`src/rtl/display_pkg.sv`:
```
// Shared scan-state encodings and 7-segment glyphs for the BCD display path.
// Pure definitions, no latency or flow control.
package display_pkg;

   typedef enum logic [1:0] {
      S_UNITS   = 2'd0,
      S_GUARD_U = 2'd1,
      S_TENS    = 2'd2,
      S_GUARD_T = 2'd3
   } scan_state_t;

   // Active-high glyphs, bit order {a,b,c,d,e,f,g}
   localparam logic [6:0] SEG_0   = 7'h7E;
   localparam logic [6:0] SEG_1   = 7'h30;
   localparam logic [6:0] SEG_2   = 7'h6D;
   localparam logic [6:0] SEG_3   = 7'h79;
   localparam logic [6:0] SEG_4   = 7'h33;
   localparam logic [6:0] SEG_5   = 7'h5B;
   localparam logic [6:0] SEG_6   = 7'h5F;
   localparam logic [6:0] SEG_7   = 7'h70;
   localparam logic [6:0] SEG_8   = 7'h7F;
   localparam logic [6:0] SEG_9   = 7'h7B;
   localparam logic [6:0] SEG_E   = 7'h4F;
   localparam logic [6:0] SEG_OFF = 7'h00;

   function automatic int max2(input int a, input int b);
      return (a > b) ? a : b;
   endfunction

endpackage

```
`src/rtl/bcd_to_7seg.sv`:
```
// Combinational BCD digit to active-high 7-segment glyph; zero latency.
// No flow control; non-BCD codes render as 'E'.
module bcd_to_7seg
   import display_pkg::*;
(
   input  logic [3:0] i_digit,
   output logic [6:0] o_seg
);

   always_comb begin
      o_seg = SEG_E;
      case (i_digit)
         4'd0:    o_seg = SEG_0;
         4'd1:    o_seg = SEG_1;
         4'd2:    o_seg = SEG_2;
         4'd3:    o_seg = SEG_3;
         4'd4:    o_seg = SEG_4;
         4'd5:    o_seg = SEG_5;
         4'd6:    o_seg = SEG_6;
         4'd7:    o_seg = SEG_7;
         4'd8:    o_seg = SEG_8;
         4'd9:    o_seg = SEG_9;
         default: o_seg = SEG_E;
      endcase
   end

endmodule

```
`src/rtl/display_bcd_2dig_mux.sv`:
```
// Two-digit multiplexed 7-segment driver; outputs registered, one cycle behind the scan state.
// Free-running scan with no backpressure; digits captured once per frame to avoid tearing.
module display_bcd_2dig_mux
   import display_pkg::*;
#(
   parameter int REFRESH_DIV    = 50000,
   parameter int GUARD_CYC      = 16,
   parameter int BLINK_FRAMES   = 25,
   parameter bit SEG_ACTIVE_LOW = 1'b1,
   parameter bit DIG_ACTIVE_LOW = 1'b1
)(
   input  logic       clock,
   input  logic       reset,
   input  logic [3:0] units,
   input  logic [3:0] tens,
   input  logic       blank_lz,
   input  logic       blink_en,
   output logic [6:0] seg,
   output logic       dp,
   output logic [1:0] dig,
   output logic       err
);

   localparam int CNT_W = ($clog2(max2(REFRESH_DIV, GUARD_CYC)) < 1) ? 1
                        : $clog2(max2(REFRESH_DIV, GUARD_CYC));
   localparam int FRM_W = ($clog2(BLINK_FRAMES + 1) < 1) ? 1 : $clog2(BLINK_FRAMES + 1);

   localparam logic [CNT_W-1:0] REFRESH_LAST = CNT_W'(REFRESH_DIV - 1);
   localparam logic [CNT_W-1:0] GUARD_LAST   = CNT_W'(GUARD_CYC - 1);
   localparam logic [FRM_W-1:0] FRM_LAST     = FRM_W'(BLINK_FRAMES - 1);

   localparam logic [6:0] SEG_UNLIT = SEG_ACTIVE_LOW ? 7'h7F : 7'h00;
   localparam logic       DP_UNLIT  = SEG_ACTIVE_LOW;
   localparam logic [1:0] DIG_IDLE  = DIG_ACTIVE_LOW ? 2'b11 : 2'b00;

   scan_state_t      r_state;
   scan_state_t      w_next_state;
   logic [CNT_W-1:0] r_cnt;
   logic [3:0]       r_units;
   logic [3:0]       r_tens;
   logic             r_err;
   logic             r_phase_on;
   logic [FRM_W-1:0] r_frm;
   logic [6:0]       r_seg;
   logic             r_dp;
   logic [1:0]       r_dig;

   logic             w_lit_slot;
   logic             w_last;
   logic             w_capture;
   logic             w_lit_ok;
   logic             w_show_u;
   logic             w_show_t;
   logic [3:0]       w_sel_digit;
   logic [6:0]       w_glyph;
   logic [6:0]       w_seg_act;
   logic [1:0]       w_dig_act;

   assign w_lit_slot = (r_state == S_UNITS) || (r_state == S_TENS);
   assign w_last     = w_lit_slot ? (r_cnt == REFRESH_LAST) : (r_cnt == GUARD_LAST);
   assign w_capture  = (r_state == S_GUARD_T) && w_last;

   always_comb begin
      w_next_state = S_UNITS;
      case (r_state)
         S_UNITS:   w_next_state = S_GUARD_U;
         S_GUARD_U: w_next_state = S_TENS;
         S_TENS:    w_next_state = S_GUARD_T;
         S_GUARD_T: w_next_state = S_UNITS;
         default:   w_next_state = S_UNITS;
      endcase
   end

   always_ff @(posedge clock or negedge reset) begin
      if (!reset) begin
         r_state <= S_UNITS;
         r_cnt   <= '0;
      end else if (w_last) begin
         r_state <= w_next_state;
         r_cnt   <= '0;
      end else begin
         r_cnt   <= r_cnt + 1'b1;
      end
   end

   // Digits and error flag only move at the frame boundary so a frame never mixes old and new values.
   always_ff @(posedge clock or negedge reset) begin
      if (!reset) begin
         r_units <= '0;
         r_tens  <= '0;
         r_err   <= 1'b0;
      end else if (w_capture) begin
         r_units <= units;
         r_tens  <= tens;
         r_err   <= (units > 4'd9) || (tens > 4'd9);
      end
   end

   always_ff @(posedge clock or negedge reset) begin
      if (!reset) begin
         r_phase_on <= 1'b1;
         r_frm      <= '0;
      end else if (!blink_en) begin
         r_phase_on <= 1'b1;
         r_frm      <= '0;
      end else if (w_capture) begin
         if (r_frm == FRM_LAST) begin
            r_phase_on <= ~r_phase_on;
            r_frm      <= '0;
         end else begin
            r_frm      <= r_frm + 1'b1;
         end
      end
   end

   assign w_sel_digit = (r_state == S_TENS) ? r_tens : r_units;

   bcd_to_7seg u_dec (
      .i_digit (w_sel_digit),
      .o_seg   (w_glyph)
   );

   // blink_en is used live so dropping it re-lights the display on the very next edge.
   assign w_lit_ok  = !blink_en || r_phase_on;
   assign w_show_u  = (r_state == S_UNITS) && w_lit_ok;
   assign w_show_t  = (r_state == S_TENS) && w_lit_ok && !(blank_lz && (r_tens == 4'd0));
   assign w_dig_act = {w_show_t, w_show_u};
   assign w_seg_act = (w_show_t || w_show_u) ? w_glyph : SEG_OFF;

   always_ff @(posedge clock or negedge reset) begin
      if (!reset) begin
         r_seg <= SEG_UNLIT;
         r_dp  <= DP_UNLIT;
         r_dig <= DIG_IDLE;
      end else begin
         r_seg <= SEG_ACTIVE_LOW ? ~w_seg_act : w_seg_act;
         r_dp  <= DP_UNLIT;
         r_dig <= DIG_ACTIVE_LOW ? ~w_dig_act : w_dig_act;
      end
   end

   assign seg = r_seg;
   assign dp  = r_dp;
   assign dig = r_dig;
   assign err = r_err;

endmodule

```
`config.mk`:
```
export PLATFORM = ihp-sg13g2
export DESIGN_NAME = display_bcd_2dig_mux
export DESIGN_NICKNAME = d
export VERILOG_FILES = /design/src/rtl/display_pkg.sv /design/src/rtl/bcd_to_7seg.sv /design/src/rtl/display_bcd_2dig_mux.sv
export SDC_FILE = /design/constraint.sdc
export NUM_CORES = 1
export LEC_CHECK = 0
export ABC_AREA = 1
export BUFFER_PORTS_ARGS = -buffer_cell sg13g2_buf_2
export CORE_MARGIN = 20
export CORE_UTILIZATION = 50
export DETAILED_ROUTE_END_ITERATION = 16
export MAX_ROUTING_LAYER = Metal4
export PLACE_DENSITY = 0.72
export SYNTH_ARGS = -nofsm -noshare
export SYNTH_HDL_FRONTEND = slang
export SYNTH_HIERARCHICAL = 1
export SYNTH_SLANG_ARGS = --single-unit
```
`constraint.sdc`:
```
create_clock -name clock -period 4.15 [get_ports clock]
set_input_delay 0.415 -clock clock [delete_from_list [all_inputs] [get_ports clock]]
set_output_delay 0.415 -clock clock [all_outputs]
set_load 0.01 [all_outputs]
```
==> metrics.yaml, run 1 <==
outcome:
  status: "finished, final reports clean"
global_routing:
  antenna_found_initial: 0
  overflow: 0
  grt_pass1_wl_mm: 8.70
  grt_max_degree: 9
  grt_pass1_vias: 1610
  grt_use_total_pct: 6.80
power:
  leakage_nw: 206
  power.density_nw_per_um2: 186
  vdd_drop_max_mv: 3.70
cts:
  post-cts-setup-buffer-count: 0
  cts_sinks: 42
  cts_resized: 0
  clockBufferDepth: 2
  cts_tree: "done"
  cts_buffers: 9
  cts-htree-levels: 3
  clock_latency_ns: 0.23
  cts_hold_buf: 0
  clk_pin_slew_ns: 0.04
  cts-root-buf: "buf_4"
job:
  drv_cap: 0
finish:
  syn2layout_area_growth_pct: 10.3
  instances_no_fill: 269
  drive_gt1_share_pct: 15.6
  diodes: 0
  nets: 277
routing:
  routed_wirelength_mm: 4.96
  drc: 0
  ant_nets: 0
  drt_pre_antenna_iters: 4
  vias: 1450
  drt_iter0_markers: 33
  wl_per_cell_um: 18.4
  viasPerCell: 5.39
critical_path:
  path_delay_family: "simple AND/OR/NAND/NOR gates"
  cp-end-kind: "register"
  cp_cell_sequence: "nand2_2 > nor3_2 > nand4_1 > nor3_2 > nand4_1 > nor2_1 > nand2_1 > nand2_1 > nor2_1"
  cp.arrival_ns: 1.65
  start_kind: "register"
  cp_slowest_cell: "nand4_1"
  crit_required_ns: 4.26
  crit_type: "reg -> reg"
  critPathMaxStageDelay_ns: 0.25
  crit_fanout: 7
  cp.buffers_inverters: 0
sta:
  finalSetupViolations: 0
  tns_ns: 0
  fmax_ghz: 0.651
  finalCritPeriodShare_pct: 37.0
  drv_fanout: 0
  relSlewSlack_pct: 87.7
  timing.final.hold_violations: 0
  slew_viol_final: 0
  finalClockSkew_ns: 0.00662
  hold-worst-slack_ns: 0.284
  period_minus_slack_ns: 1.54
  rsz0062_at_grt: "no"
  tightest_slew_ns: 0.309
die:
  taps: 0
  row_count: 22
  core_um2: 7110
  io_pins: 23
  die_w_um: 126
  dieHeight_um: 126
  die_area_um2: 15900
  start_util_pct: 52.0
synth:
  synthCells: 229
  synth_comb_area_leader: "simple AND/OR/NAND/NOR gates"
  yosys.cell_types.count: 29
  synth_compound_area_share_pct: 6.97
  syn-cell-area_um2: 3700
  synth_nets: 241
  synth_top_area_share_pct: 55.7
  yosysSeqAreaShare_pct: 55.7
  synth-warning-count: 4
  synthMuxAreaShare_pct: 2.95
  synth_area_per_cell_um2: 16.1
  yosys.area_share.simple_pct: 22.4
  synth-xor-area-share_pct: 4.32
  ys_seq_elements: 42
  synth.largest_area_cell: "dfrbpq_1"
  netlist_top_cells_area: "dfrbpq_1, inv_1, nand2_1, nor2_1, o21ai_1"
place:
  portBuffers: 21
  globalplace.congestion: 0.589
  dp_hpwl_mm: 3.91
  dp_cells: 254
min_path:
  hold_path_class: "reg -> reg"
layer usage:
| metal | wire (um) | track usage (%) |
|---|---|---|
| Metal2 | 2660 | 12.3 |
| Metal3 | 2240 | 7.75 |
| Metal4 | 56 | 0 |
| Metal5 | 0 | - |
power by group:
part	internal (W)	total, W	switching, W
clock	0.0000839	0.000172	0.0000879
combinational	0.0000154	0.0000364	0.0000209
sequential	0.000546	0.000550	0.00000359
state kept, by name, summed over array words and instances (netlist names), 2 cells and up:
signal,count
r_state,2
r_cnt,16
r_frm,5
dig,2
r_tens,4
seg,7
r_units,4
stage by stage:
step                area (um2)  utilization, %  setup WS, ns  total power [W]
global route              4080            57.4          2.44         0.000785
detailed placement        3910            55.1          2.63         0.000593
CTS                       4080            57.4          2.62         0.000764
global placement          3910            55.1          2.67         0.000592
floorplan                 3700               -          2.84         0.000575
finish                    4080            57.4          2.61         0.000758
path summary, 6_finish.rpt:
check,slack [ns],cells past startpoint,startpoint,to
hold reg to reg,0.28,1,r_cnt[0]$_DFF_PN0_,r_cnt[0]$_DFF_PN0_
max in group asynchronous,3.20,3,reset,r_cnt[8]$_DFF_PN0_
setup reg to reg,2.61,9,r_cnt[0]$_DFF_PN0_,r_cnt[14]$_DFF_PN0_
min in group asynchronous,0.41,1,reset,r_frm[0]$_DFFE_PN0P_
hold / removal,0.28,1,r_cnt[0]$_DFF_PN0_,r_cnt[0]$_DFF_PN0_
setup / recovery,2.61,9,r_cnt[0]$_DFF_PN0_,r_cnt[14]$_DFF_PN0_
cell type report:
class	instances	area [um2]
sequential	42	2060
multi-input combinational	139	1360
inverter	43	245
fill	398	3030
clock inverter	6	32.7
clock buffer	9	131
tie	1	7.26
timing repair buffer	29	249
Yosys cell counts:
library cell / number
dfrbpq_1: 42
inv_1: 41
nand2_1: 28
nor2_1: 20
o21ai_1: 15
a21oi_1: 9
xnor2_1: 9
nand3_1: 8
nor2b_1: 8
nor3_1: 8
mux2_1: 6
nand4_1: 6
and2_1: 4
buf_1: 3
nor2_2: 3
nor3_2: 3
a21oi_2: 2
inv_4: 2
xor2_1: 2
a22oi_1: 1
and3_1: 1
buf_2: 1
nand2_2: 1
nand2b_1: 1
nand2b_2: 1
nand3b_1: 1
nor4_1: 1
or2_1: 1
tiehi: 1
placed cells by master (no fill, tap or decap), drive strengths merged:
cell type  Yosys  final
nor2          23     23
and3           1      1
or2            1      1
nand2         29     29
nand4          6      6
tiehi          1      1
a21oi         11     11
nor4           1      1
inv           43     49
o21ai         15     15
dfrbpq        42     42
nand3          8      8
nand3b         1      1
a22oi          1      1
mux2           6      6
xor2           2      2
xnor2          9      9
nand2b         2      2
nor3          11     11
and2           4      4
buf            4     38
nor2b          8      8
logic make-up after synthesis:
logic type / Yosys count
simple gates: 95
buf+inv: 47
flops: 42
compound gates: 27
xor+xnor: 11
mux: 6
other cells: 1
Power figures use the tool's default switching activity.
==> run 2: changes to the inputs <==
--- a/config.mk
+++ b/config.mk
@@ -11,7 +11,7 @@
 export CORE_UTILIZATION = 50
 export DETAILED_ROUTE_END_ITERATION = 16
 export MAX_ROUTING_LAYER = Metal4
-export PLACE_DENSITY = 0.72
+export PLACE_DENSITY = 0.74
 export SYNTH_ARGS = -nofsm -noshare
 export SYNTH_HDL_FRONTEND = slang
 export SYNTH_HIERARCHICAL = 1
==> constraint.sdc (replaced) <==
create_clock -name clock -period 1.3 [get_ports clock]
set_input_delay 0.13 -clock clock [delete_from_list [all_inputs] [get_ports clock]]
set_output_delay 0.13 -clock clock [all_outputs]
set_load 0.01 [all_outputs]
==> run 2 against run 1 <==
Compared with the run above:
- sequential share of layout area down 3.6 points
- count of clock-buffer cells in the layout unchanged
- core utilization up 4.5 points
- clock power rose to 3.2 times the previous value
- global-route usage up 0.44 points
- fmax up 20%
- register-to-register slack worse by 2.6 ns
- non-clock buffer count up 34
- die area unchanged
==> metrics.yaml, run 2 (synthesized netlist as in run 1, its figures left out) <==
sta:
  finalSetupViolations: 0  # unchanged
  finalCritPeriodShare_pct: 98.7  # was 37.0%
  drv_fanout: 0  # unchanged
  timing.final.hold_violations: 0  # unchanged
  period_minus_slack_ns: 1.28  # was 1.54 ns
  rsz0062_at_grt: "yes"  # was no
  finalClockSkew_ns: 0.00530  # was 0.00662 ns
  tightest_slew_ns: 0.236  # was 0.309 ns
  fin_ws_ns: 0.0170  # was 2.61 ns
  fmax_ghz: 0.779  # was 0.651 GHz
  slew_viol_final: 0  # unchanged
  relSlewSlack_pct: 90.6  # was 87.7%
critical_path:
  cp-end-kind: "register"  # unchanged
  cp.arrival_ns: 1.40  # was 1.65 ns
  start_kind: "register"  # unchanged
  path_delay_family: "simple AND/OR/NAND/NOR gates"  # unchanged
  cp_cell_sequence: "inv_2 > nor3_2 > buf_1 > buf_1 > nand3_1 > nor3_2 > nand3_1 > buf_1 > o21ai_1 > and2_1"  # was nand2_2 > nor3_2 > nand4_1 > nor3_2 > nand4_1 > nor2_1 > nand2_1 > nand2_1 > nor2_1
  rr_startpoint: "r_cnt[2]$_DFF_PN0_"  # was r_cnt[0]$_DFF_PN0_
  crit_type: "reg -> reg"  # unchanged
  cpMostUsedCell: "buf_1"
  cp.buffers_inverters: 4  # was 0
  crit_required_ns: 1.41  # was 4.26 ns
  rr_worst_depth: 10  # was 9
  cp.depth: 10  # was 9
  cp_slowest_cell: "dfrbpq_2"  # was nand4_1
  startpoint: "r_cnt[2]$_DFF_PN0_"  # was r_cnt[0]$_DFF_PN0_
  r2r_slack_ns: 0.02  # was 2.61 ns
  crit_fanout: 4  # was 7
  reg2reg_to: "r_cnt[12]$_DFF_PN0_"  # was r_cnt[14]$_DFF_PN0_
  critPathMaxStageDelay_ns: 0.21  # was 0.25 ns
routing:
  routed_wirelength_mm: 5.49  # was 4.96 mm
  vias: 1593  # was 1,450
  wl_metal3_mm: 2.41  # was 2.24 mm
  wl_metal2_mm: 2.97  # was 2.66 mm
  viasPerCell: 5.26  # was 5.39
  drt_pre_antenna_iters: 4  # unchanged
  wl_per_cell_um: 18.1  # was 18.4 um
  ant_nets: 0  # unchanged
  drt_iter0_markers: 56  # was 33
  drc: 0  # unchanged
  routed-wl-metal4_um: 105  # was 56 um
die:
  die_w_um: 126  # unchanged
  core_um2: 7110  # unchanged
  taps: 0  # unchanged
  row_count: 22  # unchanged
  start_util_pct: 52.0  # unchanged
  io_pins: 23  # unchanged
  dieHeight_um: 126  # unchanged
  die_area_um2: 15900  # unchanged
power:
  p_sw_share_pct: 15.0  # was 14.8%
  leakage_nw: 194  # was 206 nW
  power.density_nw_per_um2: 553  # was 186 nW/um2
  seqPwrFrac_pct: 72.3  # was 72.5%
  power.internal_w: 0.00207  # was 0.000646 W
  comb_power_share_pct: 4.9  # was 4.8%
  switchingPower_w: 0.000366  # was 0.000112 W
  p_clk_share_pct: 22.8  # was 22.7%
  vdd_drop_max_mv: 4.40  # was 3.70 mV
global_routing:
  overflow: 0  # unchanged
  grtUsagemetal4_pct: 0  # unchanged
  grt_pass1_vias: 1682  # was 1,610
  grt_max_degree: 9  # unchanged
  use_metal2_pct: 13.0  # was 12.3%
  grt_pass1_wl_mm: 9.23  # was 8.70 mm
  antenna_found_initial: 0  # unchanged
  metal3_usage_pct: 8.38  # was 7.75%
  busiest_layer: "Metal2"  # unchanged
  grt_use_total_pct: 7.24  # was 6.80%
cts:
  cts_tree: "done"  # unchanged
  cts_buffers: 9  # unchanged
  clk_pin_slew_ns: 0.05  # was 0.04 ns
  cts-root-buf: "buf_4"  # unchanged
  cts_hold_buf: 0  # unchanged
  clock_latency_ns: 0.22  # was 0.23 ns
  cts_sinks: 42  # unchanged
  clockBufferDepth: 2  # unchanged
  cts-htree-levels: 3  # unchanged
finish:
  utilization_pct: 61.9  # was 57.4%
  diodes: 0  # unchanged
  nets: 311  # was 277
  largest_register_ffs: 16  # unchanged
  drive_gt1_share_pct: 20.1  # was 15.6%
  syn2layout_area_growth_pct: 19.0  # was 10.3%
  layout_commonest_cell: "inv_1"  # unchanged
  regMostFlops: "r_cnt"  # unchanged
  final_cell_mix: "inv_1, dfrbpq_1, buf_1, buf_2, nand2_1"  # was inv_1, dfrbpq_1, nand2_1, buf_2, nor2_1
job:
  drv_cap: 0  # unchanged
outcome:
  status: "finished, final reports clean"  # unchanged
min_path:
  holdPathEnd: "r_tens[1]$_DFFE_PN0P_"  # was r_cnt[0]$_DFF_PN0_
  min_path_cells: 3  # was 1
  hold_path_class: "in -> reg"  # was reg -> reg
  hp-start: "tens[1]"  # was r_cnt[0]$_DFF_PN0_
place:
  globalplace.congestion: 0.600  # was 0.589
  portBuffers: 21  # unchanged
  dp_hpwl_mm: 4.20  # was 3.91 mm
  dp_slack_ns: -0.0253  # was 2.63 ns
run 2: worst max path at each step:
stage | end
after CTS | r_tens[0]$_DFFE_PN0P_
after global placement | r_units[3]$_DFFE_PN0P_
after global routing | r_cnt[14]$_DFF_PN0_
after detailed placement | r_tens[0]$_DFFE_PN0P_
final | r_cnt[12]$_DFF_PN0_
after floorplan | r_cnt[14]$_DFF_PN0_
run 2: per-layer routing:
metal	up-vias	share of wire, %
Metal5	-	0
Metal3	22	44
Metal1	901	-
Metal2	670	54
Metal4	0	1.9
run 2: per-stage QoR:
stage               hold slack, ns  instance area (um2)  setup TNS (ns)  power, W  std cells
floorplan                    0.227                 3700        -0.00601   0.00183        229
global placement             0.276                 4060               0   0.00189        274
detailed placement           0.277                 4060         -0.0510   0.00190        274
CTS                         0.0823                 4300               0   0.00245        297
global route                0.0648                 4400          -0.916   0.00252        303
finish                      0.0927                 4400               0   0.00243        303
run 2: repair_timing:
action                                  4_1_cts  5_1_grt
setup buffers                                 8        7
resized for setup                             3       17
pin swaps                                     2        8
endpoints found under the setup margin        5       26
run 2: final cells by class:
type	instances	area (um2)
fill	373	2710
sequential	42	2060
multi-input combinational	139	1390
timing repair buffer	63	533
inverter	43	247
clock buffer	9	131
clock inverter	6	32.7
tie	1	7.26
run 2: power by group through the flow:
stage / registers [W] / logic (W) / clock network, W
finish: 0.00176 / 0.000120 / 0.000555
global route: 0.00176 / 0.000136 / 0.000631
CTS: 0.00175 / 0.000121 / 0.000574
detailed placement: 0.00178 / 0.000121 / 0
global placement: 0.00177 / 0.000119 / 0
floorplan: 0.00177 / 0.0000612 / 0
run 2: worst reg2reg max path, delay by kind of cell, from the launching register on:
kind                   cells  stage delay, ns
flip-flops                 1            0.21
AO/OA/AOI/OAI              1            0.08
AND/OR/NAND/NOR            5            0.54
buffers and inverters      4            0.35
